## src/rtl/conv_encoder_punct_pkg.sv

```systemverilog
// Shared definitions for the punctured convolutional encoder:
// rate codes, default code parameters and puncture period table.
package conv_encoder_punct_pkg;

    typedef enum logic [1:0] {
        RATE_1_2  = 2'b00,
        RATE_2_3  = 2'b01,
        RATE_3_4  = 2'b10,
        RATE_RSVD = 2'b11
    } rate_t;

    typedef enum logic [1:0] {
        OCC_EMPTY = 2'd0,
        OCC_ONE   = 2'd1,
        OCC_TWO   = 2'd2
    } occ_t;

    localparam int         DEF_K  = 7;
    localparam logic [6:0] DEF_G0 = 7'o133;
    localparam logic [6:0] DEF_G1 = 7'o171;

    // Indexed by rate code; the reserved code behaves as rate 1/2.
    localparam logic [1:0] PUNCT_PERIOD [4] = '{2'd1, 2'd2, 2'd3, 2'd1};

    function automatic logic [1:0] punct_period(input rate_t r);
        return PUNCT_PERIOD[r];
    endfunction

endpackage

```

## src/rtl/conv_encoder_punct_parity.sv

```systemverilog
// Masked XOR-reduce of the K-bit encoding vector against one
// generator polynomial.
module conv_parity #(
    parameter int         K = 7,
    parameter logic [K-1:0] G = '0
) (
    input  logic [K-1:0] v,
    output logic         p
);

    assign p = ^(v & G);

endmodule

```

## src/rtl/conv_encoder_punct.sv

```systemverilog
// Rate 1/2 convolutional encoder with 2/3 and 3/4 puncturing and
// a two-entry serialising output buffer.
module conv_encoder_punct
    import conv_encoder_punct_pkg::*;
#(
    parameter int           K  = DEF_K,
    parameter logic [K-1:0] G0 = DEF_G0,
    parameter logic [K-1:0] G1 = DEF_G1
) (
    input  logic       clk,
    input  logic       rst,
    input  logic       in_bit,
    input  logic       in_sof,
    input  logic       in_valid,
    output logic       in_ready,
    input  logic [1:0] rate,
    output logic       out_bit,
    output logic       out_valid,
    input  logic       out_ready
);

    logic [K-2:0] sr_q, sr_d, sr_eff;
    logic [1:0]   phase_q, phase_d, phase_eff, phase_inc;
    rate_t        rate_q, rate_d, rate_eff, rate_n;
    occ_t         occ_q, occ_d;
    logic [1:0]   buf_q, buf_d;
    logic [K-1:0] v;
    logic         code_a, code_b;
    logic         keep_a, keep_b;
    logic         accept, consume;

    assign in_ready  = (occ_q == OCC_EMPTY);
    assign out_valid = (occ_q != OCC_EMPTY);
    assign out_bit   = buf_q[0];
    assign accept    = in_valid & in_ready;
    assign consume   = out_valid & out_ready;

    // A frame start encodes against an empty history at phase 0.
    assign sr_eff    = in_sof ? '0 : sr_q;
    assign phase_eff = in_sof ? 2'd0 : phase_q;
    assign phase_inc = phase_eff + 2'd1;
    assign rate_n    = (rate_t'(rate) == RATE_RSVD) ? RATE_1_2 : rate_t'(rate);
    assign rate_eff  = (phase_eff == 2'd0) ? rate_n : rate_q;

    always_comb begin
        v      = '0;
        v[K-1] = in_bit;
        for (int i = 0; i < K - 1; i++) begin
            v[K-2-i] = sr_eff[i];
        end
    end

    conv_parity #(.K(K), .G(G0)) u_par_a (.v(v), .p(code_a));
    conv_parity #(.K(K), .G(G1)) u_par_b (.v(v), .p(code_b));

    always_comb begin
        keep_a = 1'b1;
        keep_b = 1'b1;
        unique case (rate_eff)
            RATE_2_3: keep_b = (phase_eff != 2'd1);
            RATE_3_4: begin
                keep_b = (phase_eff != 2'd1);
                keep_a = (phase_eff != 2'd2);
            end
            default: ;
        endcase
    end

    always_comb begin
        sr_d    = sr_q;
        phase_d = phase_q;
        rate_d  = rate_q;
        occ_d   = occ_q;
        buf_d   = buf_q;
        if (accept) begin
            sr_d    = {sr_eff[K-3:0], in_bit};
            phase_d = (phase_inc == punct_period(rate_eff)) ? 2'd0 : phase_inc;
            if (phase_eff == 2'd0) begin
                rate_d = rate_n;
            end
            if (keep_a && keep_b) begin
                buf_d = {code_b, code_a};
                occ_d = OCC_TWO;
            end else begin
                buf_d = {1'b0, keep_a ? code_a : code_b};
                occ_d = OCC_ONE;
            end
        end else if (consume) begin
            buf_d = {1'b0, buf_q[1]};
            occ_d = (occ_q == OCC_TWO) ? OCC_ONE : OCC_EMPTY;
        end
    end

    always_ff @(posedge clk or posedge rst) begin
        if (rst) begin
            sr_q    <= '0;
            phase_q <= 2'd0;
            rate_q  <= RATE_1_2;
            occ_q   <= OCC_EMPTY;
            buf_q   <= 2'b00;
        end else begin
            sr_q    <= sr_d;
            phase_q <= phase_d;
            rate_q  <= rate_d;
            occ_q   <= occ_d;
            buf_q   <= buf_d;
        end
    end

endmodule

```

## config.mk

```make
export PLATFORM = asap7
export DESIGN_NAME = conv_encoder_punct
export DESIGN_NICKNAME = d
export VERILOG_FILES = /design/src/rtl/conv_encoder_punct_pkg.sv /design/src/rtl/conv_encoder_punct_parity.sv /design/src/rtl/conv_encoder_punct.sv
export SDC_FILE = /design/constraint.sdc
export NUM_CORES = 1
export LEC_CHECK = 0
export BUFFER_PORTS_ARGS = -buffer_cell BUFx2_ASAP7_75t_R
export CORE_MARGIN = 2
export CORE_UTILIZATION = 52
export CORNER = BC
export DETAILED_ROUTE_END_ITERATION = 12
export GPL_ROUTABILITY_DRIVEN = 1
export GPL_TIMING_DRIVEN = 0
export PLACE_DENSITY = 0.74
export SLEW_MARGIN = 0
export SYNTH_ARGS = -nofsm -noshare
export SYNTH_HDL_FRONTEND = slang
export SYNTH_SLANG_ARGS = --single-unit
```

## constraint.sdc

```tcl
# times in ps, capacitances in fF
create_clock -name clk -period 200 [get_ports clk]
set_clock_uncertainty 15 [all_clocks]
set_input_delay 20 -clock clk [delete_from_list [all_inputs] [get_ports clk]]
set_output_delay 20 -clock clk [all_outputs]
set_load 2 [all_outputs]
```

==> reports/results.txt, run 1 <==
The tools report the number of optimization iterations in the first detailed-route pass as 2. At the worst endpoint, the required time is 213 ps. The run finished with clean final reports.

The number of routed nets with antenna violations came out at 0. The reg2reg setup slack was 2 ps; the number of buffers added by the clock tree synthesis step was 3. Based on the critical path, the design can be clocked at up to 5060 MHz. Combinational logic is responsible for 60.6% of the overall power. After routing the design area is 16.7 um2. STA classifies the critical path startpoint as a flip-flop. Summing every instance area after synthesis gives 13.0 um2. Leading cell type in the layout, fill and taps excluded: BUFx2_ASAP7_75t_R. In this run the critical register-to-register path is launched from phase_q[0]$_DFFE_PP0P_. Measured along the y axis, the die boundary spans 9.01 um. The logs give 8.1% for the part of the power in the clock network and 31 ps for the insertion delay to the later sink of the worst-skew pair. 11 I/O pins were placed. The share of the synthesized area in the top cell type is 40.7%.

Synthesis produced a netlist whose cell count is 93. The path with the worst hold slack has its endpoint at sr_q[0]$_DFFE_PP0P_. The synthesized area per cell is 0.140 um2, and the HPWL after detailed placement is 175 um. The share of total power dissipated in sequential elements is 31.3%. Synthesis instantiated 29 different standard cells from the library. The area of placed instances is 15.3 um2, and the total via count in the routed design is 966. Via count normalized by instance count: 5.75.

The switching part of the total is 39.8%. Summed over all layers, the global routing overflow is 0. The floorplan has 17 rows. The path class of the lowest-slack min-delay path is in -> reg. In this run the most critical hold path is launched from in_bit. STA classifies the critical path endpoint as a flip-flop.

The share of final-layout standard cells stronger than drive strength 1 came out at 38.1%. For the aggregate global-route resource usage, the log shows 3.91%. For the pin with the worst max-slew slack, the measured transition is 86.9 ps.

Of the synthesized area, sequential elements account for 40.7%. After filler insertion, the fill cell instance count of the layout stands at 131. For the level count of the clock H-tree, the log shows 1. Violation count after the first detailed-route iteration: 21.

In the layout the commonest cells are BUFx2_ASAP7_75t_R (21), DFFASRHQNx1_ASAP7_75t_R (14), TIEHIx1_ASAP7_75t_R (14). The clock tree root buffer cell is BUFx2_ASAP7_75t_R. The tools report the capture instance of the worst register-to-register path as buf_q[1]$_DFFE_PP0P_.

In this run the worst path has a maximum fanout of 5. Setup repair after global routing could not meet its margin everywhere. From synthesis to final layout, the design area changed by 28.2%. The number of buffers between clock root and the deepest sink is 2, and the number of placed cells counting well taps is 150. For the number of warning messages in the yosys log, the log shows 1.

After synthesis the netlist holds a flip-flop and latch count of 14. The register clock-pin slew on the reported worst setup and hold paths is 18 ps, and the global-route wire length before repair is 418 um. Total clock sinks: 14. In this run the power density over the cells is 38800 nW/um2. The number of antenna diodes is 0. For this run, the post-layout net count is 144. TritonCTS built the clock tree. Entering global routing, the biggest net connects 15 pins.

Routability congestion estimate: 0.499. The count of cells in the finished layout, fillers not included, comes to 168. For the data arrival at the endpoint of the critical path, the log shows 210 ps. The internal cell power came out at 390 uW.

Routed wire length: 240 um. The remaining max-slew budget at the tightest pin was 72.8%; the setup-violating endpoint count in the final report was 0. The standard cell core area came out at 22.6 um2. The critical path in this run is classified as reg -> reg. By area the synthesized netlist is led by DFFASRHQNx1_ASAP7_75t_R (41%), OAI21x1_ASAP7_75t_R (7.2%), OR3x1_ASAP7_75t_R (6.7%).

Subtracting the final worst setup slack from the clock period gives 198 ps. The number of hold violations in the final report was 0. Post-synthesis cell type with the largest combined area: DFFASRHQNx1_ASAP7_75t_R. Post-CTS repair changed the size of 0 cells.

The logs give 964 for the number of global-route vias before repair and 8.43 nW for the leakage power. The floorplan step set the die width to 9.01 um. Dividing the detail-routed wire length by the instance count gives 1.43 um.

Across the VDD grid, the largest voltage drop is 13.2 mV. For this run, design rule violations remaining after detail routing come to 0. At the end of the flow the core is filled with cells to 74.1%. Measured in cells, the most critical reg-to-reg path has a length of 6. The number of max-slew violations in the final report is 0. The floorplan step defined a die boundary enclosing 81.2 um2.

Buffers placed on the I/O ports in this run total 10. Final period utilization: 98.9%. Summed over all nets, the switching power comes to 258 uW. The worst hold path was traced through 3 stages. For the reported max-cap violation count, the log shows 0. The initial core utilization is 57.9%.
==> logic make-up after synthesis <==
kind of cell,count (synthesis),share of synthesized area [%]
flip-flops,14,40.7
buffers and inverters,15,6.48
AO/OA/AOI/OAI,27,23.9
AND/OR/NAND/NOR,30,21.2
XOR/XNOR,6,7.37
other,1,0.335
==> worst max path at each step <==
stage	startpoint	endpoint	slack (ps)
after floorplan	sr_q[2]$_DFFE_PP0P_	buf_q[1]$_DFFE_PP0P_	-0.4
after global placement	sr_q[2]$_DFFE_PP0P_	buf_q[1]$_DFFE_PP0P_	-4
after detailed placement	sr_q[2]$_DFFE_PP0P_	buf_q[1]$_DFFE_PP0P_	-5
after CTS	phase_q[1]$_DFFE_PP0P_	buf_q[1]$_DFFE_PP0P_	0.8
after global routing	phase_q[0]$_DFFE_PP0P_	buf_q[1]$_DFFE_PP0P_	-1
final	phase_q[0]$_DFFE_PP0P_	buf_q[1]$_DFFE_PP0P_	2
==> power by group through the flow <==
stage	Combinational (mW)	Clock, mW	Sequential (mW)
floorplan	0.307	0	0.205
global placement	0.344	0	0.210
detailed placement	0.349	0	0.211
CTS	0.386	0.0542	0.200
global route	0.411	0.0577	0.206
finish	0.393	0.0524	0.203
==> Yosys cell counts <==
cell type                instances
NOR2x1_ASAP7_75t_R               1
AND4x1_ASAP7_75t_R               1
AOI21x1_ASAP7_75t_R              2
BUFx6f_ASAP7_75t_R               1
AND3x1_ASAP7_75t_R               4
NAND3x1_ASAP7_75t_R              1
NAND2x1_ASAP7_75t_R              8
OR3x2_ASAP7_75t_R                1
AO21x2_ASAP7_75t_R               3
OA211x2_ASAP7_75t_R              1
AOI211x1_ASAP7_75t_R             1
OR4x1_ASAP7_75t_R                1
AO22x1_ASAP7_75t_R               1
AOI221x1_ASAP7_75t_R             1
AND4x2_ASAP7_75t_R               1
INVx2_ASAP7_75t_R                2
OAI21x1_ASAP7_75t_R              8
XNOR2x2_ASAP7_75t_R              5
DFFASRHQNx1_ASAP7_75t_R         14
XOR2x2_ASAP7_75t_R               1
OA21x2_ASAP7_75t_R               4
INVx1_ASAP7_75t_R               10
AND2x2_ASAP7_75t_R               2
OR3x1_ASAP7_75t_R               10
BUFx2_ASAP7_75t_R                2
TIEHIx1_ASAP7_75t_R              1
AO21x1_ASAP7_75t_R               4
AO32x1_ASAP7_75t_R               1
OAI22x1_ASAP7_75t_R              1
==> layout make-up <==
class / instances / area, um2 / area share [%]
Multi-Input combinational cell: 63 / 6.85 / 41.0
Tap cell: 34 / 0.991 / 5.93
Sequential cell: 14 / 5.31 / 31.7
Timing Repair Buffer: 26 / 2.04 / 12.2
Clock buffer: 3 / 0.219 / 1.31
Tie cell: 14 / 0.612 / 3.66
Inverter: 12 / 0.554 / 3.31
Buffer: 2 / 0.146 / 0.872
==> critical path, stage by stage, from the launching register on <==
cell and delay (ps):
DFFASRHQNx1_ASAP7_75t_R 53, AO21x2_ASAP7_75t_R 29, OR3x1_ASAP7_75t_R 20, AND2x2_ASAP7_75t_R 15
AO21x2_ASAP7_75t_R 20, OA211x2_ASAP7_75t_R 23, AO21x2_ASAP7_75t_R 18
==> repair_timing <==
item                                    CTS  global route
hold endpoints to repair                 18             0
pin swaps                                 1             3
endpoints found under the setup margin    1             1
hold buffers                              6             0
setup buffers                             5             5
==> registers in the layout, indices dropped and copies added, names as in the netlist <==
| name | flops |
|---|---|
| rate_q | 2 |
| buf_q | 2 |
| phase_q | 2 |
| sr_q | 6 |
| occ_q | 2 |
==> through the flow <==
stage,hold slack (ps),setup slack (ps),setup TNS [ps],power (mW)
finish,3.29,2.28,0,0.648
global route,1.76,-1.32,-1.32,0.675
CTS,2.54,0.779,0,0.640
detailed placement,18.6,-4.59,-4.59,0.560
global placement,18.4,-3.74,-3.74,0.554
floorplan,0.484,-0.448,-0.448,0.512
==> metal layers <==
metal	share of wire (%)	vias to the layer above	routed length [um]	track usage, %
M7	0	-	0	0
M6	0	0	0	0
M5	5.0	0	12	1.40
M4	9.6	13	23	1.39
M3	50	47	120	7.93
M2	35	518	83	8.29
M1	-	388	-	-
Note: power is estimated with default switching activity, not from simulation.
==> inputs of run 2 (changes only) <==
--- a/config.mk
+++ b/config.mk
@@ -5,14 +5,15 @@
 export SDC_FILE = /design/constraint.sdc
 export NUM_CORES = 1
 export LEC_CHECK = 0
+export ABC_AREA = 1
 export BUFFER_PORTS_ARGS = -buffer_cell BUFx2_ASAP7_75t_R
 export CORE_MARGIN = 2
-export CORE_UTILIZATION = 52
+export CORE_UTILIZATION = 53
 export CORNER = BC
 export DETAILED_ROUTE_END_ITERATION = 12
 export GPL_ROUTABILITY_DRIVEN = 1
 export GPL_TIMING_DRIVEN = 0
-export PLACE_DENSITY = 0.74
+export PLACE_DENSITY = 0.75
 export SLEW_MARGIN = 0
 export SYNTH_ARGS = -nofsm -noshare
 export SYNTH_HDL_FRONTEND = slang
==> run 2 against run 1 <==
Clock power up 48%. Cell count up 21%. Synthesized cell count up 38%. Sequential share of layout area down 4.3 points. Design area up 16%. Routed wire length up 13%. Combinational power up 3%. Non-clock buffer count down 3. Via count up 17%. Area after synthesis up 20%. Die area up 9.8%. Flip-flop and latch count unchanged.
==> reports/results.txt, run 2 <==
The data arrival at the endpoint of the critical path is 204 ps (-6 ps). The via count normalized by instance count was 5.59 (-2.8%). The run gives 28.4% (-2.9 points) as the sequential power share. The synthesized-area fraction occupied by ao, oa, aoi and oai cells is 26.8% (+2.9 points), and the total clock sinks is 14 (unchanged). TritonCTS built the clock tree. Switching part of the total: 44.8% (+5.0 points). The tools report the insertion delay to the later sink of the worst-skew pair as 31 ps (about the same). Sequential element share of the synthesized area: 33.8% (-6.8 points). The tools report the violation count after the first detailed-route iteration as 2 (-90%). For the leakage power, the log shows 9.59 nW (+14%). The final layout net count was 174 (+21%). The worst register-to-register path begins at phase_q[1]$_DFFE_PP0P_. For the number of remaining DRC errors, the log shows 0 (unchanged).

The most frequently used flop master after synthesis was DFFASRHQNx1_ASAP7_75t_R. The number of ports placed on the die boundary is 11 (unchanged). The total congestion overflow after global routing came out at 0 (unchanged).

The tools report the total length of routed M3 wires as 147 um (+23%). The share of final-layout standard cells stronger than drive strength 1 is 26.7% (-11 points). The share of synthesized registers carrying an async set or reset is 100% (unchanged), and the number of buffers added by the clock tree synthesis step is 3 (unchanged). More flip-flops sit in one register than any other, and that register is sr_q. The tools report the M4 wire length as 21 um (-8.7%).

The aggregate global-route resource usage was 3.90% (-0.012 points). The run gives 0.2 ps (-2 ps) as the reg2reg setup slack. By count the netlist is led by INVx1_ASAP7_75t_R (22), NOR2x1_ASAP7_75t_R (20), DFFASRHQNx1_ASAP7_75t_R (14).

The logs give 270 um (+13%) for the routed wire length and 0 ps (unchanged) for the final total negative setup slack. Final period utilization: 99.9% (+1.0 points). Count of filler cells inserted in the layout: 162 (+24%).

Leaving out fill and tap cells, the most frequent cell in the layout is INVx1_ASAP7_75t_R. The logs give 2 (unchanged) for the number of buffers between clock root and the deepest sink and 57.2% (-0.65 points) for the initial core utilization. The number of routed nets with antenna violations was 0 (unchanged); the total area of sequential cells was 5.31 um2 (unchanged). The routed length per instance came out at 1.33 um (-6.9%). The flow ran to the end, and the final reports show no timing, DRC or antenna violations.

Sorting the synthesized cells by area gives the leading types as DFFASRHQNx1_ASAP7_75t_R (34%), NOR2x1_ASAP7_75t_R (11%), OAI21x1_ASAP7_75t_R (8.9%). Level count of the clock H-tree: 1 (unchanged). Overall die width: 9.44 um (+4.8%).

Minimum period implied by the final worst setup slack: 200 ps (+2.05 ps). The simple-gate share of the synthesized area came out at 27.1% (+5.9 points). The critical-path cell with the highest stage delay is DFFASRHQNx1_ASAP7_75t_R. The standard cell core area is 27.4 um2 (+22%), and the vertical die dimension is 9.44 um (+4.8%). The type of the setup path with the least slack was reg -> reg. Internal cell power: 370 uW (-5.2%). In the layout the commonest cells are INVx1_ASAP7_75t_R (22), BUFx2_ASAP7_75t_R (20), NOR2x1_ASAP7_75t_R (19), DFFASRHQNx1_ASAP7_75t_R (14), TIEHIx1_ASAP7_75t_R (14). After synthesis, the largest family of logic cells by area is simple AND/OR/NAND/NOR gates. The reported max-cap violation count came out at 0 (unchanged). The tools report the number of optimization iterations in the first detailed-route pass as 2 (unchanged). The total die area came out at 89.1 um2 (+9.8%).

The run gives 0 (unchanged) as the number of hold violations in the final report. The most common cell in the synthesized netlist is INVx1_ASAP7_75t_R. The fmax was 5010 MHz (-1.0%); the arithmetic-cell share of the synthesized area counting full adders, half adders and majority gates was 0% (unchanged).

The run gives 205 ps (-8 ps) as the critical path data required time. The layout overhead on the synthesized area came out at 23.3%. Remaining max-slew budget at the tightest pin: 72.0% (-0.78 points).

The maximum number of pins on one net before global-route repair is 15 (unchanged), and the post-synthesis xor/xnor area fraction is 2.14% (-5.2 points). The proportion of power drawn by combinational gates came out at 60.0% (-0.6 points). The power density relative to cell area works out to 34700 nW/um2 (-11%).

The total via count in the routed design was 1134 (+17%). The total buffers and inverters traversed by the critical path was 2 (+2); the flip-flop count of the largest register, all copies and words added was 6 (unchanged). The detailed-routing wirelength on M2 was 94 um (+13%); the part of the power in the clock network was 11.6% (+3.5 points). The synthesized area per cell is 0.123 um2 (-13%), and the transition time of the tightest slew-check pin is 89.5 ps (+2.51 ps). The flop and latch count out of synthesis came out at 14 (unchanged). The type of element launching the critical path is a flip-flop. The highest net fanout along the worst path is 4 (-1), and the net switching component of the power is 301 uW (+16%). The endpoint identified for the worst register-to-register timing path is phase_q[1]$_DFFE_PP0P_. Number of cell rows: 19 (+2). The register clock-pin slew on the reported worst setup and hold paths works out to 19 ps (about the same). The routability congestion estimate came out at 0.501 (+0.42%). The share of the synthesized area in the top cell type came out at 33.8% (-6.8 points). Number of input and output port buffers inserted: 10 (unchanged). The HPWL after detailed placement came out at 211 um (+21%). The number of warning messages in the yosys log was 1 (unchanged). Number of max-slew violations in the final report: 0 (unchanged). The worst setup path is captured at a flip-flop. Setup repair after global routing could not meet its margin everywhere. Distinct cell type count of the synthesized netlist: 24 (-17%).

The highest metal layer with signal wires is M5. The run gives 128 (+38%) as the synthesized netlist cell count. The worst reg-to-reg path cell count was 9 (+3); the biggest cell delay along the critical path was 48 ps (-6 ps).

The total standard cell area after synthesis was 15.7 um2 (+20%). For the setup-violating endpoint count in the final report, the log shows 0 (unchanged). The path class of the lowest-slack min-delay path was in -> async.

The signal on the critical path passes through AOI21x1, BUFx6f, NOR2x2, NOR2x1, XOR2x1, BUFx3, OAI21x1, NOR2x1, OAI21x1. Clock tree root buffer cell: BUFx2_ASAP7_75t_R. For the number of global-route vias before repair, the log shows 1091 (+13%).

The tools report the maximum vdd ir drop as 15.7 mV (+19%). Grouping stages by cell kind, the critical path spends the most delay in flip-flops. The tightest hold margin is 2.10 ps (-1.19 ps), and the number of antenna diodes is 0 (unchanged).

The tools report the global-route wire length before repair as 454 um (+8.6%). The area occupied by multi-input gates was 8.91 um2 (+30%). The post-synthesis cell type with the largest combined area is DFFASRHQNx1_ASAP7_75t_R.
-- run 2: worst max-delay path by stage --
stage	endpoint	depth (start not counted)	slack, ps	start
CTS	buf_q[1]$_DFFE_PP0P_	10	-7	phase_q[1]$_DFFE_PP0P_
floorplan	buf_q[1]$_DFFE_PP0P_	9	-4	phase_q[1]$_DFFE_PP0P_
global placement	buf_q[1]$_DFFE_PP0P_	9	-12	phase_q[1]$_DFFE_PP0P_
finish	phase_q[1]$_DFFE_PP0P_	9	0.2	phase_q[1]$_DFFE_PP0P_
detailed placement	buf_q[1]$_DFFE_PP0P_	9	-15	phase_q[1]$_DFFE_PP0P_
global route	buf_q[1]$_DFFE_PP0P_	9	-6	phase_q[0]$_DFFE_PP0P_
-- run 2: tightest hold or removal path, delay by kind of cell --
kind                   cells  cell delay (ps)
buffers and inverters      3               57
-- run 2: what timing repair did --
item,4_1_cts,5_1_grt
setup endpoints to repair,6,6
gates resized for setup,1,1
setup buffers,6,1
pin swaps,5,3
hold endpoints to repair,18,0
hold buffers,5,0
-- run 2: layer usage --
| layer | up-vias | track usage, % |
|---|---|---|
| M3 | 46 | 8.86 |
| M5 | 0 | 1.15 |
| M2 | 620 | 7.36 |
| M7 | - | 0 |
| M1 | 458 | - |
| M6 | 0 | 0 |
| M4 | 10 | 1.37 |
-- run 2: metrics by stage --
stage	util [%]	instance area, um2	power [mW]	std cells	setup slack, ps
floorplan	-	16.3	0.522	141	-3.89
global placement	66.0	18.1	0.566	189	-12.4
detailed placement	66.0	18.1	0.572	189	-15.0
CTS	71.1	19.5	0.686	204	-7.50
global route	70.5	19.3	0.697	203	-6.16
finish	70.5	19.3	0.671	203	0.227
-- run 2: cells by family (layout without fill, tap and decap cells) --
family                 after synthesis  count (layout)
XOR/XNOR                             2               2
buffers and inverters               28              52
AND/OR/NAND/NOR                     45              45
other                                1              14
AO/OA/AOI/OAI                       38              38
flip-flops                          14              14
-- run 2: final cells by class --
type	count	share of cell area, %
multi-input cells	85	46.0
flip-flops and latches	14	27.4
repair buffers	22	9.12
well taps	38	5.73
inverters	23	5.28
tie cells	14	3.17
clock buffers	4	2.03
plain buffers	3	1.21
-- run 2: power groups by stage --
stage               Clock, mW  Combinational [mW]  Sequential [mW]
detailed placement          0               0.378            0.194
CTS                    0.0787               0.416            0.191
global route           0.0824               0.420            0.194
global placement            0               0.373            0.193
floorplan                   0               0.333            0.190
finish                 0.0775               0.403            0.191
